This run uses the ASAP7 PDK with modified .lib files. The gates' delay, capacitance and power values were changed, so the results differ from those of the original ASAP7. The other PDK files (.lef, .gds, wire RC) are unchanged.

## src/rtl/spi_slave_sync.sv

```systemverilog
// SPI slave clocked entirely by Clk_i: SCLK/CS/MOSI are oversampled through synchronisers.
// Provides a one-word TX buffer (valid/ready), an RX hold register and overrun/underrun pulses.
module spi_slave_sync #(
  parameter int DATA_W      = 8,
  parameter int LSB_FIRST   = 0,
  parameter int CS_ACTIVE   = 1,
  parameter int SYNC_STAGES = 2
) (
  input  logic              Clk_i,
  input  logic              rst_n_i,
  input  logic [1:0]        SPI_MODE_i,
  input  logic              SPI_Clk_i,
  input  logic              CS_i,
  input  logic              MOSI_i,
  output logic              MISO_o,
  output logic              MISO_OE_o,
  input  logic [DATA_W-1:0] TX_DT_i,
  input  logic              TX_VALID_i,
  output logic              TX_READY_o,
  output logic [DATA_W-1:0] RX_DT_o,
  output logic              RX_VALID_o,
  input  logic              RX_READY_i,
  output logic              RX_OVR_o,
  output logic              TX_UDR_o,
  output logic              BUSY_o
);
  localparam int CNT_W = $clog2(DATA_W);
  localparam logic [CNT_W-1:0] LAST_CNT = CNT_W'(DATA_W - 1);
  localparam logic CS_LVL = (CS_ACTIVE != 0) ? 1'b1 : 1'b0;

  typedef enum logic [0:0] {ST_IDLE = 1'b0, ST_ACTIVE = 1'b1} state_t;

  function automatic logic word_bit(input logic [DATA_W-1:0] w, input logic [CNT_W-1:0] idx);
    if (LSB_FIRST != 0) return w[idx];
    else return w[LAST_CNT - idx];
  endfunction

  state_t state_r, state_nxt_s;
  logic [SYNC_STAGES-1:0] sclk_sync_r, cs_sync_r, mosi_sync_r;
  logic sclk_prev_r;
  logic [1:0] mode_r;
  logic [CNT_W-1:0] bit_cnt_r;
  logic sampled_r, word_done_r, miso_r, miso_oe_r;
  logic [DATA_W-1:0] rx_shift_r, tx_word_r, tx_buf_r, rx_dt_r;
  logic tx_empty_r, tx_udr_r, rx_valid_r, rx_ovr_r;
  logic sclk_s, cs_act_s, mosi_s, rise_s, fall_s, lead_s, trail_s;
  logic enter_s, leave_s, active_s, sample_s, shift_s, last_s, load_s;
  logic [DATA_W-1:0] load_word_s;

  // Pin synchronisers; CS resets to its inactive level so reset release never looks like a select.
  always_ff @(posedge Clk_i or negedge rst_n_i) begin
    if (!rst_n_i) begin
      sclk_sync_r <= {SYNC_STAGES{1'b0}};
      cs_sync_r   <= {SYNC_STAGES{~CS_LVL}};
      mosi_sync_r <= {SYNC_STAGES{1'b0}};
      sclk_prev_r <= 1'b0;
    end else begin
      sclk_sync_r <= {sclk_sync_r[SYNC_STAGES-2:0], SPI_Clk_i};
      cs_sync_r   <= {cs_sync_r[SYNC_STAGES-2:0], CS_i};
      mosi_sync_r <= {mosi_sync_r[SYNC_STAGES-2:0], MOSI_i};
      sclk_prev_r <= sclk_s;
    end
  end

  assign sclk_s   = sclk_sync_r[SYNC_STAGES-1];
  assign cs_act_s = (cs_sync_r[SYNC_STAGES-1] == CS_LVL);
  assign mosi_s   = mosi_sync_r[SYNC_STAGES-1];
  assign rise_s   = sclk_s & ~sclk_prev_r;
  assign fall_s   = ~sclk_s & sclk_prev_r;
  assign lead_s   = mode_r[1] ? fall_s : rise_s;
  assign trail_s  = mode_r[1] ? rise_s : fall_s;

  // State register.
  always_ff @(posedge Clk_i or negedge rst_n_i) begin
    if (!rst_n_i) state_r <= ST_IDLE;
    else state_r <= state_nxt_s;
  end

  // Next-state logic with frame entry/exit strobes.
  always_comb begin
    state_nxt_s = state_r;
    enter_s     = 1'b0;
    leave_s     = 1'b0;
    case (state_r)
      ST_IDLE: begin
        if (cs_act_s) begin
          state_nxt_s = ST_ACTIVE;
          enter_s     = 1'b1;
        end else begin
          state_nxt_s = ST_IDLE;
        end
      end
      ST_ACTIVE: begin
        if (!cs_act_s) begin
          state_nxt_s = ST_IDLE;
          leave_s     = 1'b1;
        end else begin
          state_nxt_s = ST_ACTIVE;
        end
      end
      default: state_nxt_s = ST_IDLE;
    endcase
  end

  // With CPHA=0 the first shift edge is ignored until a bit has been sampled.
  assign active_s    = (state_r == ST_ACTIVE) & cs_act_s;
  assign sample_s    = active_s & (mode_r[0] ? trail_s : lead_s);
  assign shift_s     = active_s & (mode_r[0] ? lead_s : (trail_s & sampled_r));
  assign last_s      = sample_s & (bit_cnt_r == LAST_CNT);
  assign load_s      = enter_s | last_s;
  assign load_word_s = tx_empty_r ? {DATA_W{1'b0}} : tx_buf_r;

  // Frame datapath: mode latch, bit counter, RX shifter and MISO driver.
  always_ff @(posedge Clk_i or negedge rst_n_i) begin
    if (!rst_n_i) begin
      mode_r      <= 2'b00;
      bit_cnt_r   <= {CNT_W{1'b0}};
      sampled_r   <= 1'b0;
      word_done_r <= 1'b0;
      rx_shift_r  <= {DATA_W{1'b0}};
      tx_word_r   <= {DATA_W{1'b0}};
      miso_r      <= 1'b0;
      miso_oe_r   <= 1'b0;
    end else begin
      word_done_r <= last_s;
      if (enter_s) begin
        mode_r    <= SPI_MODE_i;
        bit_cnt_r <= {CNT_W{1'b0}};
        sampled_r <= 1'b0;
        tx_word_r <= load_word_s;
        miso_oe_r <= 1'b1;
        miso_r    <= SPI_MODE_i[0] ? 1'b0 : word_bit(load_word_s, {CNT_W{1'b0}});
      end else if (leave_s) begin
        bit_cnt_r <= {CNT_W{1'b0}};
        sampled_r <= 1'b0;
        miso_oe_r <= 1'b0;
        miso_r    <= 1'b0;
      end else if (sample_s) begin
        rx_shift_r <= (LSB_FIRST != 0) ? {mosi_s, rx_shift_r[DATA_W-1:1]}
                                       : {rx_shift_r[DATA_W-2:0], mosi_s};
        sampled_r  <= 1'b1;
        if (last_s) begin
          bit_cnt_r <= {CNT_W{1'b0}};
          tx_word_r <= load_word_s;
        end else begin
          bit_cnt_r <= bit_cnt_r + CNT_W'(1);
        end
      end else if (shift_s) begin
        miso_r <= word_bit(tx_word_r, bit_cnt_r);
      end
    end
  end

  // One-word TX buffer; a load takes priority, so a same-cycle handshake fills it for the next word.
  always_ff @(posedge Clk_i or negedge rst_n_i) begin
    if (!rst_n_i) begin
      tx_buf_r   <= {DATA_W{1'b0}};
      tx_empty_r <= 1'b1;
      tx_udr_r   <= 1'b0;
    end else begin
      tx_udr_r <= load_s & tx_empty_r;
      if (load_s && !tx_empty_r) begin
        tx_empty_r <= 1'b1;
      end else if (TX_VALID_i && tx_empty_r) begin
        tx_buf_r   <= TX_DT_i;
        tx_empty_r <= 1'b0;
      end else begin
        tx_empty_r <= tx_empty_r;
      end
    end
  end

  // RX hold register: a completed word always lands, flagging overrun if the old one was unread.
  always_ff @(posedge Clk_i or negedge rst_n_i) begin
    if (!rst_n_i) begin
      rx_dt_r    <= {DATA_W{1'b0}};
      rx_valid_r <= 1'b0;
      rx_ovr_r   <= 1'b0;
    end else begin
      rx_ovr_r <= word_done_r & rx_valid_r & ~RX_READY_i;
      if (word_done_r) begin
        rx_dt_r    <= rx_shift_r;
        rx_valid_r <= 1'b1;
      end else if (rx_valid_r && RX_READY_i) begin
        rx_valid_r <= 1'b0;
      end else begin
        rx_valid_r <= rx_valid_r;
      end
    end
  end

  assign MISO_o     = miso_r;
  assign MISO_OE_o  = miso_oe_r;
  assign TX_READY_o = tx_empty_r;
  assign RX_DT_o    = rx_dt_r;
  assign RX_VALID_o = rx_valid_r;
  assign RX_OVR_o   = rx_ovr_r;
  assign TX_UDR_o   = tx_udr_r;
  assign BUSY_o     = (state_r == ST_ACTIVE);
endmodule

```

## config.mk

```make
export PLATFORM = asap7
export DESIGN_NAME = spi_slave_sync
export DESIGN_NICKNAME = d
export VERILOG_FILES = /design/src/rtl/spi_slave_sync.sv
export SDC_FILE = /design/constraint.sdc
export NUM_CORES = 1
export LEC_CHECK = 0
export BUFFER_PORTS_ARGS = -buffer_cell BUFx2_ASAP7_75t_R
export CAP_MARGIN = 20
export CELL_PAD_IN_SITES_DETAIL_PLACEMENT = 1
export CELL_PAD_IN_SITES_GLOBAL_PLACEMENT = 1
export CORE_MARGIN = 1
export CORE_UTILIZATION = 47
export CORNER = WC
export DETAILED_ROUTE_END_ITERATION = 7
export PLACE_DENSITY_LB_ADDON = 0.25
export SYNTH_ARGS = -nofsm -noshare
export SYNTH_HDL_FRONTEND = slang
export SYNTH_SLANG_ARGS = --single-unit
export TNS_END_PERCENT = 5
export WC_NLDM_LIB_FILES = /design/modified/asap7sc7p5t_AO_RVT_SS_nldm_211120.lib /design/modified/asap7sc7p5t_INVBUF_RVT_SS_nldm_220122.lib /design/modified/asap7sc7p5t_OA_RVT_SS_nldm_211120.lib /design/modified/asap7sc7p5t_SIMPLE_RVT_SS_nldm_211120.lib /design/modified/asap7sc7p5t_SEQ_RVT_SS_nldm_220123.lib
```

## constraint.sdc

```tcl
# times in ps, capacitances in fF
create_clock -name Clk_i -period 636 [get_ports Clk_i]
set_input_delay 31.8 -clock Clk_i [delete_from_list [all_inputs] [get_ports Clk_i]]
set_output_delay 31.8 -clock Clk_i [all_outputs]
set_load 0.5 [all_outputs]
```

## asap7_excerpts/config.mk

```make
# From asap7/config.mk (excerpt)
# A value set with ?= is a default, which the design's own settings replace.
export DONT_USE_CELLS          = *x1p*_ASAP7* *xp*_ASAP7*
export DONT_USE_CELLS          += SDF* ICG*
export IO_PLACER_H             ?= M4
export IO_PLACER_V             ?= M5
export MIN_ROUTING_LAYER       ?= M2
export MIN_CLK_ROUTING_LAYER   ?= M4
export MAX_ROUTING_LAYER       ?= M7
```

## asap7_excerpts/tech.lef

```lef
# From asap7/lef/asap7_tech_1x_201209.lef (excerpt)
LAYER M1
  TYPE ROUTING ;
  DIRECTION VERTICAL ;
  PITCH 0.036 ;
  WIDTH 0.018 ;
END M1
LAYER M2
  TYPE ROUTING ;
  DIRECTION HORIZONTAL ;
  WIDTH 0.018 ;
  PITCH 0.045 0.036 ;
END M2
LAYER M3
  TYPE ROUTING ;
  DIRECTION VERTICAL ;
  PITCH 0.036 ;
  WIDTH 0.018 ;
END M3
LAYER M4
  TYPE ROUTING ;
  DIRECTION HORIZONTAL ;
  PITCH 0.048 ;
  WIDTH 0.024 ;
END M4
LAYER M5
  TYPE ROUTING ;
  DIRECTION VERTICAL ;
  PITCH 0.048 ;
  WIDTH 0.024 ;
END M5
LAYER M6
  TYPE ROUTING ;
  DIRECTION HORIZONTAL ;
  PITCH 0.064 ;
  WIDTH 0.032 ;
END M6
LAYER M7
  TYPE ROUTING ;
  DIRECTION VERTICAL ;
  PITCH 0.064 ;
  WIDTH 0.032 ;
  TYPE ROUTING ;
  DIRECTION VERTICAL ;
END M7
# From asap7/lef/asap7sc7p5t_28_R_1x_220121a.lef (excerpt)
SITE asap7sc7p5t
  CLASS CORE ;
  SIZE 0.054 BY 0.270 ;
END asap7sc7p5t
```

## asap7_excerpts/setRC.tcl

```tcl
# From asap7/setRC.tcl (excerpt)
# kohm/um and fF/um, for estimates until the routed wires are extracted.
set_layer_rc -layer M2 -resistance 4.62311E-02 -capacitance 1.84542E-01
set_layer_rc -layer M3 -resistance 3.63251E-02 -capacitance 1.53955E-01
set_layer_rc -layer M4 -resistance 2.03083E-02 -capacitance 1.89434E-01
set_layer_rc -layer M5 -resistance 1.93005E-02 -capacitance 1.71593E-01
set_layer_rc -layer M6 -resistance 1.18619E-02 -capacitance 1.76146E-01
set_layer_rc -layer M7 -resistance 1.25311E-02 -capacitance 1.47030E-01
set_wire_rc -signal -resistance 3.23151E-02 -capacitance 1.73323E-01
set_wire_rc -clock -resistance 5.13971E-02 -capacitance 1.44549E-01
```

## asap7_excerpts/modified/cells.lib

```liberty
/* modified .lib (not the original values) */
/* An excerpt, not the whole library; the values are the modified ones that the flow read. Cells:
   for some kinds of gate, the type with the most instances after synthesis. It also covers part of
   the worst setup path after synthesis. Some of that path's arcs have their delay table, with only
   the index points near the path's slews and loads. Of an arc's conditions, only those that set its
   delay on the path are kept. The other tables are samples, cut to their first index points. All
   files have the units and conditions of the first. Everything else is left out. */
/* /design/modified/asap7sc7p5t_AO_RVT_SS_nldm_211120.lib (modified) */
library (asap7sc7p5t_AO_RVT_SS_nldm_211120) {
  delay_model : table_lookup;
  capacitive_load_unit (1,ff);
  leakage_power_unit : "1pW";
  time_unit : "1ps";
  voltage_unit : "1V";
  nom_voltage : 0.63;
  lu_table_template (delay_template_7x7_x1) {
    variable_1 : input_net_transition;
    variable_2 : total_output_net_capacitance;
  }
  cell (AO21x1_ASAP7_75t_R) {
    area : 0.08748;
    leakage_power () {
      value : 3159.23;
    }
    pin (Y) {
      direction : output;
      function : "(A1 * A2) + (B)";
    }
    pin (A1) {
      direction : input;
      capacitance : 0.360154;
    }
    pin (A2) {
      direction : input;
      capacitance : 0.369776;
    }
    pin (B) {
      direction : input;
      capacitance : 0.370399;
    }
  }
  cell (AO21x2_ASAP7_75t_R) {
    area : 0.10206;
    pin (Y) {
      direction : output;
      function : "(A1 * A2) + (B)";
      timing () {
        related_pin : "A1";
        timing_sense : positive_unate;
        timing_type : combinational;
        cell_fall (delay_template_7x7_x1) {
          index_1 ("20, 40");
          index_2 ("1.44, 2.88");
          values ( \
            "66.8217, 75.5172", \
            "77.2004, 86.1414" \
          );
        }
      }
    }
    pin (A1) {
      direction : input;
      capacitance : 0.360467;
    }
    pin (A2) {
      direction : input;
      capacitance : 0.37078;
    }
    pin (B) {
      direction : input;
      capacitance : 0.371202;
    }
  }
}
/* /design/modified/asap7sc7p5t_INVBUF_RVT_SS_nldm_220122.lib (modified) */
library (asap7sc7p5t_INVBUF_RVT_SS_nldm_211120) {
  lu_table_template (delay_template_7x7_x1) {
    variable_1 : input_net_transition;
    variable_2 : total_output_net_capacitance;
  }
  cell (BUFx12f_ASAP7_75t_R) {
    area : 0.26244;
    pin (Y) {
      direction : output;
      function : "A";
      timing () {
        related_pin : "A";
        timing_sense : positive_unate;
        timing_type : combinational;
        cell_fall (delay_template_7x7_x1) {
          index_1 ("20, 40");
          index_2 ("5.76, 11.52");
          values ( \
            "52.8879, 59.223", \
            "65.3475, 71.8279" \
          );
        }
      }
    }
    pin (A) {
      direction : input;
      capacitance : 1.9147;
    }
  }
  cell (BUFx2_ASAP7_75t_R) {
    area : 0.0729;
    leakage_power () {
      value : 3734.08;
    }
    pin (Y) {
      direction : output;
      function : "A";
    }
    pin (A) {
      direction : input;
      capacitance : 0.44572;
    }
  }
  cell (INVx1_ASAP7_75t_R) {
    area : 0.04374;
    leakage_power () {
      value : 1004.16;
    }
    pin (Y) {
      direction : output;
      function : "!A";
      timing () {
        related_pin : "A";
        timing_sense : negative_unate;
        timing_type : combinational;
        cell_rise (delay_template_7x7_x1) {
          index_1 ("5, 10, 20");
          index_2 ("0.72, 1.44, 2.88");
          values ( \
            "9.73731, 14.3308, 23.4011", \
            "11.4714, 16.0966, 25.1773", \
            "14.9058, 19.6282, 28.7293" \
          );
        }
      }
    }
    pin (A) {
      direction : input;
      capacitance : 0.405136;
    }
  }
}
/* /design/modified/asap7sc7p5t_OA_RVT_SS_nldm_211120.lib (modified) */
library (asap7sc7p5t_OA_RVT_SS_nldm_211120) {
  lu_table_template (delay_template_7x7_x1) {
    variable_1 : input_net_transition;
    variable_2 : total_output_net_capacitance;
  }
  power_lut_template (power_template_7x7_x1) {
    variable_1 : input_transition_time;
    variable_2 : total_output_net_capacitance;
  }
  cell (OA21x2_ASAP7_75t_R) {
    area : 0.10206;
    leakage_power () {
      value : 3593.78;
    }
    pin (Y) {
      direction : output;
      function : "(A1 * B) + (A2 * B)";
      internal_power () {
        related_pin : "B";
        when : "(!A1 * A2)";
        rise_power (power_template_7x7_x1) {
          index_1 ("5, 10, 20");
          index_2 ("1.44, 2.88, 5.76");
          values ( \
            "0.170691, 0.178189, 0.185175", \
            "0.168303, 0.175537, 0.182643", \
            "0.164269, 0.17082, 0.177916" \
          );
        }
      }
    }
    pin (A1) {
      direction : input;
      capacitance : 0.451444;
    }
    pin (A2) {
      direction : input;
      capacitance : 0.477773;
    }
    pin (B) {
      direction : input;
      capacitance : 0.467815;
    }
  }
  cell (OA33x2_ASAP7_75t_R) {
    area : 0.1458;
    pin (Y) {
      direction : output;
      function : "(A1 * B1) + (A1 * B2) + (A1 * B3) + (A2 * B1) + (A2 * B2) + (A2 * B3) + (A3 * B1) + (A3 * B2) + (A3 * B3)";
      timing () {
        related_pin : "B1";
        timing_sense : positive_unate;
        timing_type : combinational;
        when : "(A1 * !A2 * !A3 * !B2 * !B3)";
        cell_fall (delay_template_7x7_x1) {
          index_1 ("20, 40, 80");
          index_2 ("1.44, 2.88");
          values ( \
            "62.2533, 69.563", \
            "65.6594, 72.9685", \
            "72.4155, 79.6998" \
          );
        }
      }
    }
    pin (A1) {
      direction : input;
      capacitance : 0.418414;
    }
    pin (A2) {
      direction : input;
      capacitance : 0.393609;
    }
    pin (A3) {
      direction : input;
      capacitance : 0.44792;
    }
    pin (B1) {
      direction : input;
      capacitance : 0.446454;
    }
    pin (B2) {
      direction : input;
      capacitance : 0.429094;
    }
    pin (B3) {
      direction : input;
      capacitance : 0.478086;
    }
  }
  cell (OAI22x1_ASAP7_75t_R) {
    area : 0.1458;
    pin (Y) {
      direction : output;
      function : "(!A1 * !A2) + (!B1 * !B2)";
      timing () {
        related_pin : "B1";
        timing_sense : negative_unate;
        timing_type : combinational;
        when : "(A1 * A2 * !B2)";
        cell_rise (delay_template_7x7_x1) {
          index_1 ("10, 20, 40, 80");
          index_2 ("0.72, 1.44");
          values ( \
            "19.2611, 23.984", \
            "21.8467, 26.5673", \
            "26.376, 31.6212", \
            "32.7852, 39.1192" \
          );
        }
      }
    }
    pin (A1) {
      direction : input;
      capacitance : 0.868008;
    }
    pin (A2) {
      direction : input;
      capacitance : 0.989815;
    }
    pin (B1) {
      direction : input;
      capacitance : 0.792153;
    }
    pin (B2) {
      direction : input;
      capacitance : 0.913854;
    }
  }
}
/* /design/modified/asap7sc7p5t_SIMPLE_RVT_SS_nldm_211120.lib (modified) */
library (asap7sc7p5t_SIMPLE_RVT_SS_nldm_211120) {
  lu_table_template (delay_template_7x7_x1) {
    variable_1 : input_net_transition;
    variable_2 : total_output_net_capacitance;
  }
  power_lut_template (power_template_7x7_x1) {
    variable_1 : input_transition_time;
    variable_2 : total_output_net_capacitance;
  }
  cell (AND3x1_ASAP7_75t_R) {
    area : 0.08748;
    leakage_power () {
      value : 1779.2;
    }
    pin (Y) {
      direction : output;
      function : "(A * B * C)";
      timing () {
        related_pin : "A";
        timing_sense : positive_unate;
        timing_type : combinational;
        cell_rise (delay_template_7x7_x1) {
          index_1 ("5, 10, 20");
          index_2 ("0.72, 1.44");
          values ( \
            "32.363, 38.2503", \
            "33.5846, 39.4372", \
            "36.3848, 42.2546" \
          );
        }
      }
    }
    pin (A) {
      direction : input;
      capacitance : 0.493801;
    }
    pin (B) {
      direction : input;
      capacitance : 0.46002;
    }
    pin (C) {
      direction : input;
      capacitance : 0.459309;
    }
  }
  cell (MAJx2_ASAP7_75t_R) {
    area : 0.13122;
    leakage_power () {
      value : 2421.59;
    }
    pin (Y) {
      direction : output;
      function : "(A * B) + (A * C) + (B * C)";
      timing () {
        related_pin : "A";
        timing_sense : positive_unate;
        timing_type : combinational;
        cell_rise (delay_template_7x7_x1) {
          index_1 ("5, 10, 20");
          index_2 ("1.44, 2.88");
          values ( \
            "55.4925, 65.7991", \
            "58.1619, 68.4399", \
            "63.7569, 74.0122" \
          );
        }
      }
    }
    pin (A) {
      direction : input;
      capacitance : 0.405792;
    }
    pin (B) {
      direction : input;
      capacitance : 0.763748;
    }
    pin (C) {
      direction : input;
      capacitance : 0.644313;
    }
  }
  cell (NAND2x1_ASAP7_75t_R) {
    area : 0.08748;
    leakage_power () {
      value : 1009.7;
    }
    pin (Y) {
      direction : output;
      function : "(!A) + (!B)";
      timing () {
        related_pin : "A";
        timing_sense : negative_unate;
        timing_type : combinational;
        cell_rise (delay_template_7x7_x1) {
          index_1 ("5, 10");
          index_2 ("0.72, 1.44");
          values ( \
            "27.777, 36.5847", \
            "30.8281, 39.7114" \
          );
        }
      }
      internal_power () {
        related_pin : "B";
        rise_power (power_template_7x7_x1) {
          index_1 ("5, 10, 20");
          index_2 ("0.72, 1.44");
          values ( \
            "0.244638, 0.25229", \
            "0.234591, 0.244172", \
            "0.226788, 0.231957" \
          );
        }
      }
    }
    pin (A) {
      direction : input;
      capacitance : 0.647429;
    }
    pin (B) {
      direction : input;
      capacitance : 0.647111;
    }
  }
  cell (NOR2x1_ASAP7_75t_R) {
    area : 0.08748;
    leakage_power () {
      value : 1528.36;
    }
    pin (Y) {
      direction : output;
      function : "(!A * !B)";
      timing () {
        related_pin : "A";
        timing_sense : negative_unate;
        timing_type : combinational;
        cell_rise (delay_template_7x7_x1) {
          index_1 ("5, 10, 20");
          index_2 ("0.72, 1.44, 2.88");
          values ( \
            "14.9208, 19.8964, 29.739", \
            "16.6672, 21.6797, 31.5628", \
            "19.6904, 24.7403, 34.6835" \
          );
        }
      }
    }
    pin (A) {
      direction : input;
      capacitance : 0.705154;
    }
    pin (B) {
      direction : input;
      capacitance : 0.716741;
    }
  }
  cell (OR3x1_ASAP7_75t_R) {
    area : 0.08748;
    leakage_power () {
      value : 2211.2;
    }
    pin (Y) {
      direction : output;
      function : "(A) + (B) + (C)";
      timing () {
        related_pin : "C";
        timing_sense : positive_unate;
        timing_type : combinational;
        cell_fall (delay_template_7x7_x1) {
          index_1 ("20, 40, 80");
          index_2 ("0.72, 1.44, 2.88");
          values ( \
            "58.788, 65.7997, 77.2658", \
            "63.4511, 70.4544, 81.8813", \
            "70.9442, 78.2215, 89.9264" \
          );
        }
      }
    }
    pin (A) {
      direction : input;
      capacitance : 0.543687;
    }
    pin (B) {
      direction : input;
      capacitance : 0.505794;
    }
    pin (C) {
      direction : input;
      capacitance : 0.50631;
    }
  }
  cell (TIEHIx1_ASAP7_75t_R) {
    area : 0.04374;
    leakage_power () {
      value : 1.24137;
    }
    pin (H) {
      direction : output;
      function : "1";
    }
  }
  cell (XNOR2x1_ASAP7_75t_R) {
    area : 0.17496;
    leakage_power () {
      value : 4885.74;
    }
    pin (Y) {
      direction : output;
      function : "(A * B) + (!A * !B)";
      timing () {
        related_pin : "B";
        timing_sense : positive_unate;
        timing_type : combinational;
        when : "A";
        cell_fall (delay_template_7x7_x1) {
          index_1 ("80, 160, 320");
          index_2 ("0.72, 1.44");
          values ( \
            "61.7783, 66.7821", \
            "78.5238, 83.944", \
            "99.4895, 105.396" \
          );
        }
      }
    }
    pin (A) {
      direction : input;
      capacitance : 1.22593;
    }
    pin (B) {
      direction : input;
      capacitance : 1.23369;
    }
  }
}
/* /design/modified/asap7sc7p5t_SEQ_RVT_SS_nldm_220123.lib (modified) */
library (asap7sc7p5t_SEQ_RVT_SS_nldm_220123) {
  lu_table_template (delay_template_7x7) {
    variable_1 : input_net_transition;
    variable_2 : total_output_net_capacitance;
  }
  power_lut_template (passive_power_template_7x1) {
    variable_1 : input_transition_time;
  }
  cell (DFFASRHQNx1_ASAP7_75t_R) {
    area : 0.37908;
    leakage_power () {
      value : 4284.7;
    }
    pin (QN) {
      direction : output;
      function : "IQN";
      timing () {
        related_pin : "CLK";
        timing_sense : non_unate;
        timing_type : rising_edge;
        cell_fall (delay_template_7x7) {
          index_1 ("5, 10");
          index_2 ("2.88, 5.76, 11.52");
          values ( \
            "139.218, 166.755, 210.527", \
            "141.705, 169.223, 213.044" \
          );
        }
      }
    }
    pin (CLK) {
      direction : input;
      capacitance : 0.351525;
      internal_power () {
        when : "(!D * !RESETN * !SETN * !QN)";
        rise_power (passive_power_template_7x1) {
          index_1 ("5, 10, 20");
          values ( \
            "0.335383, 0.3329, 0.328965" \
          );
        }
      }
    }
    pin (D) {
      direction : input;
      capacitance : 0.427527;
    }
    pin (RESETN) {
      direction : input;
      capacitance : 0.57026;
    }
    pin (SETN) {
      direction : input;
      capacitance : 0.831392;
    }
    ff (IQN,IQNN) {
      clear : "!SETN";
      clocked_on : "CLK";
      next_state : "!D";
      preset : "!RESETN";
    }
  }
}
```

The following results are with the modified .lib, not the original.
* Word-level counts from Yosys, hierarchy flattened *
Index checks and enable logic that the tools add are counted.
W data, S select, Z words.

storage, ports and cells
  logic and storage cells = 90
  bits of input ports = 17
  bits in registers = 53
  output and inout port bits = 15

operators by class
  multiplexer cells = 33
  reduce and logical (&&, ||, !) cells = 15
  $add $sub $neg = 2
  bitwise gates (word level) = 17
  equal/unequal tests = 3
  $lt $le $gt $ge = 1

operators by type and width
  cell                   number
  $mux W8                5
  $mux W1                23
  $mux W3                4
  $and A1 B1 Y1          10
  $reduce_bool A2 Y1     5
  $not A1 Y1             6
  $reduce_and A3 Y1      2
  $reduce_bool A3 Y1     2
  $lt A3 B4 Y1 const B   1
  $reduce_and A2 Y1      2
  $add A3 B1 Y3 const B  1
  $bmux W1 S3            1
  $eq A3 B3 Y1 const B   1
  $logic_and A1 B1 Y1    3
  $ne A3 B3 Y1 const B   1
  $sub A3 B3 Y3 const A  1
  $ne A2 B2 Y1 const B   1
  $logic_not A1 Y1       1
  $or A1 B1 Y1           1

* Depth between registers and ports, before layout *
  depth in word-level cells = 10
  depth in mapped cells = 6
  depth with buffers taken out = 5

* Worst setup path before layout *
No wires, ideal clock.

  path kind = reg2reg
  from = register mode_r[0]
  to = register tx_word_r[7]
  buffers on the path = 1
  path slack = 72.7 ps
  required time = 579.9 ps
  setup time = 56.1 ps
  stages on the path, launching flop included = 7
  arrival = 507.2 ps
  period minus slack after synthesis = 563.3 ps
  cells stage by stage = DFFASRHQNx1 XNOR2x1 OR3x1 AO21x2 OA33x2 BUFx12f OAI22x1

on the way
  longest elaborated chain between the ends = 5
  elaborated cells between the ends (all ways) = 6
  classes of those cells = mux: 1; bitwise: 2; reduce/logical: 3

RTL lines
  what                           RTL line  source
  from (decl)                    41        logic [1:0] mode_r;
  from (signal assigned)         127       mode_r <= SPI_MODE_i;
  $mux W1 *                      107       assign sample_s = active_s & (mode_r[0] ? trail_s : lead_s);
  $and A1 B1 Y1 *                107
  $and A1 B1 Y1                  109       assign last_s = sample_s & (bit_cnt_r == LAST_CNT);
  $reduce_bool A2 Y1 (no line)   --
  $reduce_and A3 Y1 (no line) *  --
  to (signal assigned)           121       tx_word_r <= {DATA_W{1'b0}};
  to (signal assigned)           130       tx_word_r <= load_word_s;
  to (signal assigned)           144       tx_word_r <= load_word_s;
  to (decl)                      44        logic [DATA_W-1:0] rx_shift_r, tx_word_r, tx_buf_r, rx_dt_r;

Mark *: on every way between the ends. The rest lies on a longest branch, timed or not.
A chain may end at the register's enable or synchronous reset.

* Final worst setup path *
  from = register mode_r[1]
  to = register tx_empty_r, in the netlist TX_READY_o

on the way
  longest elaborated chain between the ends = 7
  elaborated cells between the ends (all ways) = 9
  classes of those cells = mux: 4; bitwise: 3; reduce/logical: 2

RTL lines
  what                                           RTL line  source
  $mux W1 (on tied branches)                     70, 71
  $mux W1 *                                      107
  $and A1 B1 Y1 *                                107
  $and A1 B1 Y1 *                                109
  $or A1 B1 Y1 *                                 110       assign load_s = enter_s | last_s;
  $logic_and A1 B1 Y1 *                          162       if (load_s && !tx_empty_r) begin
  $mux W1 or $reduce_bool A2 Y1 (tied branches)  --
  to (signal assigned)                           168       tx_empty_r <= tx_empty_r;
  to (decl)                                      45        logic tx_empty_r, tx_udr_r, rx_valid_r, rx_ovr_r;

Marks and branches as above.

* Use of the excerpt's cells after synthesis *
cells by type
  cell                           number  total area (um^2)
  DFFASRHQNx1                    53      20.091
  INVx1                          35      1.531
  NAND2x1                        23      2.012
  OA21x2                         19      1.939
  BUFx2                          13      0.948
  AO21x1                         12      1.050
  OR3x1                          10      0.875
  NOR2x1                         9       0.787
  OAI22x1                        8       1.166
  AND3x1                         6       0.525
  BUFx12f                        1       0.262
  XNOR2x1                        1       0.175
  OA33x2                         1       0.146
  MAJx2                          1       0.131
  AO21x2                         1       0.102
  TIEHIx1                        1       0.044
  types not in the excerpt (17)  31      3.383
  total                          225     35.167

* Worst setup path after synthesis, arc by arc *
No wires, ideal clock.

start of the path
  path kind = reg2reg
  launch clock arrival = 0.0 ps

arc by arc
  cell         timing arc  transitions   input slew (ps)  load capacitance (fF)  cell delay (ps)  arrival at the output (ps)
  DFFASRHQNx1  CLK to QN   rise to fall  0.0              3.51                   142.8            142.8
  XNOR2x1      B to Y      fall to fall  88.5             1.25                   67.3             210.1
  OR3x1        C to Y      fall to fall  43.8             1.08                   67.6             277.7
  AO21x2       A1 to Y     fall to fall  30.8             2.71                   80.2             358.0
  OA33x2       B1 to Y     fall to fall  40.5             1.91                   68.2             426.1
  BUFx12f      A to Y      fall to fall  30.6             6.32                   60.1             486.2
  OAI22x1      B1 to Y     fall to rise  24.9             0.43                   21.0             507.2

at the end point
  arrival = 507.2 ps
  required time = 579.9 ps
  path slack = 72.7 ps

The following results are with the modified .lib, not the original.
==> out/qor.csv <==
metric,value,unit
r2r setup slk,42,ps
routed length on M2,232,µm
area share of the largest cell type after synthesis,57.1,%
crit path DAT,721,ps
xor/xnor cell area share of the yosys netlist,0.954,%
Root Driver,BUFx2,
fin. max-slew vios,0,
Initial DRC Count,59,
ANT cells,0,
"Seq/Total Area, Yosys",57.1,%
Post-Syn Area per Cell,0.156,µm²
register clock-pin slew on the reported worst setup and hold paths,110,ps
M4 routed WL,41,µm
combinational family with the most area after synthesis,compound AO/OA/AOI/OAI gates,
Peak VDD IR,1.39,mV
share of layout cells above drive strength 1,35.3,%
vias in the first global route,2373,
Slew HR,17.8,%
site row count,31,
Period minus WS final,594,ps
die width,10.7,µm
Yosys warnings,1,
# clock sinks,53,
Hold Path Class,in2reg,
total CTS buffers,5,
setup TNS,0,ps
clock latency at the later pin of the worst-skew pair,156,ps
unrepaired setup endpoints after global routing,false,
Crit. End Element,flip-flop,
ys async rst share,100,%
"commonest non-fill, non-tap cell in the layout",BUFx2,
Pleak,0.590,µW
GRT overflow,0,
Port Buffers,31,
outcome,"finished, final reports clean",
"commonest cells after routing, fill and taps aside","BUFx2, DFFASRHQNx1, TIEHIx1, INVx1, NAND2x1",
worst-path fanout max,10,
Core Region,71.9,µm²
CTS tree,built,
Detailed Place HPWL,394,µm
"Distinct cells, synth",33,
"flops & latches, synth",53,
WL M3,371,µm
final design utilization,61.4,%
Simple-Gate Fraction of Synth Area,15.5,%
WL final,665,µm
DR vias/cell,5.79,
first-pass GRT wire length,1.12,mm
Synth area leaders,"DFFASRHQNx1, NAND2x1, OA21x2",
worst slew pin tran,263,ps
cell type with the largest total area after synthesis,DFFASRHQNx1,
Layout area overhead,25.4,%
gp weighted congestion,0.549,
Post-Syn Area,35.2,µm²
die area,113,µm²
All-Layer GR Usage,7.89,%
pwr/cell area,5100,nW/µm²
DRC,0,
fillers,558,
Final ANT Viol Nets,0,
Max Clk Rate,1680,MHz
Clock Tree Buf Depth,2,
Worst Path Required,763,ps
Cells after Synth,225,
final net count,362,
Setup CP Type,reg2reg,
vias after detailed routing,2363,
first drt pass iteration count,3,
H-tree depth,2,
compound-gate portion of the synthesized area,16.1,%
I/O pins,32,
Main synth FF type,DFFASRHQNx1,
Tcrit/Tclk final,93.4,%
max cap viols,0,
final setup violation count,0,
CP Launch Type,flip-flop,
wire length per cell,1.63,µm
Initial Util,48.9,%
final count of hold timing violations,0,
largest net degree at the start of global routing,34,
skew final,15.2,ps
adder-cell share of the synthesized area,0.373,%
Die Y,10.7,µm
## metal layers
| layer | vias up | global-route usage [%] | share of wire (%) |
|---|---|---|---|
| M1 | 898 | - | - |
| M2 | 1356 | 15.5 | 35 |
| M3 | 88 | 18.3 | 56 |
| M4 | 21 | 2.24 | 6.2 |
| M5 | 0 | 1.99 | 3.0 |
| M6 | 0 | 0 | 0 |
| M7 | - | 0 | 0 |
## area by class of cell
cell class,instances,area [µm²],area share [%]
Clock buffer,5,0.365,0.827
Clock inverter,3,0.190,0.430
Inverter,38,1.71,3.87
Multi-Input combinational cell,114,11.6,26.2
Sequential cell,53,20.1,45.6
Tap cell,62,1.81,4.10
Tie cell,53,2.32,5.26
Timing Repair Buffer,80,6.05,13.7
## worst max-delay path, cell delays in order (launching register included)
cell and delay, ps:
DFFASRHQNx1 180, XNOR2x1 67, OR3x1 71, AO21x2 85, OAI21x1 95, OA21x2 65
## registers in the layout, indices dropped and copies added (netlist names), 2 cells and up
signal / cells
RX_DT_o: 8
bit_cnt_r: 3
cs_sync_r: 2
mode_r: 2
mosi_sync_r: 2
rx_shift_r: 8
sclk_sync_r: 2
tx_buf_r: 8
tx_word_r: 8
## synth_stat cells, types with 2 or more instances
cell type / count
OA211x2: 2
AOI21x1: 3
OA21x2: 19
BUFx2: 13
INVx2: 3
BUFx3: 3
OR3x1: 10
INVx1: 35
OAI22x1: 8
AO21x1: 12
AND4x1: 3
NOR2x1: 9
BUFx6f: 2
AND2x2: 4
DFFASRHQNx1: 53
NAND2x1: 23
OAI21x1: 2
AND3x1: 6
## final timing paths
kind,from,cells after the start,endpoint
worst min-delay path,SPI_MODE_i[0],4,mode_r[0]
worst max register to register,mode_r[1],5,TX_READY_o
min in group asynchronous,rst_n_i,4,mosi_sync_r[0]
worst min register to register,mosi_sync_r[0],1,mosi_sync_r[1]
max in group asynchronous,rst_n_i,4,TX_READY_o
worst max-delay path,mode_r[1],5,TX_READY_o
## cell families (layout without fill, tap and decap cells)
kind of cell | count (synthesis) | in the layout
compound gates | 51 | 51
flops | 53 | 53
fa+ha+maj | 1 | 1
simple gates | 60 | 60
other cells | 1 | 53
buf+inv | 57 | 126
xor+xnor | 2 | 2
## metrics by stage
stage | total power (µW) | instance area, µm² | std cells | hold WS (ps) | setup slack [ps]
2_1_floorplan | 185 | 37.4 | 277 | -25.6 | 72.7
3_3_place_gp | 187 | 40.2 | 355 | 54.0 | 84.1
3_5_place_dp | 188 | 40.2 | 355 | 54.2 | 78.0
4_1_cts | 223 | 44.1 | 408 | 1.53 | 54.0
5_1_grt | 232 | 44.1 | 408 | 2.45 | 32.7
6_report | 225 | 44.1 | 408 | 10.2 | 41.7
## what timing repair did
action                    CTS  global route
hold endpoints to repair   50             0
setup buffers               0             0
hold buffers               45             0
## power breakdown
group	switching [µW]	internal, µW	total (µW)
Combinational	19.9	35.1	55.5
Clock	20.1	9.85	29.9
Sequential	10.7	129	139
Total	50.7	174	225
Note: power is estimated with default switching activity, not from simulation.
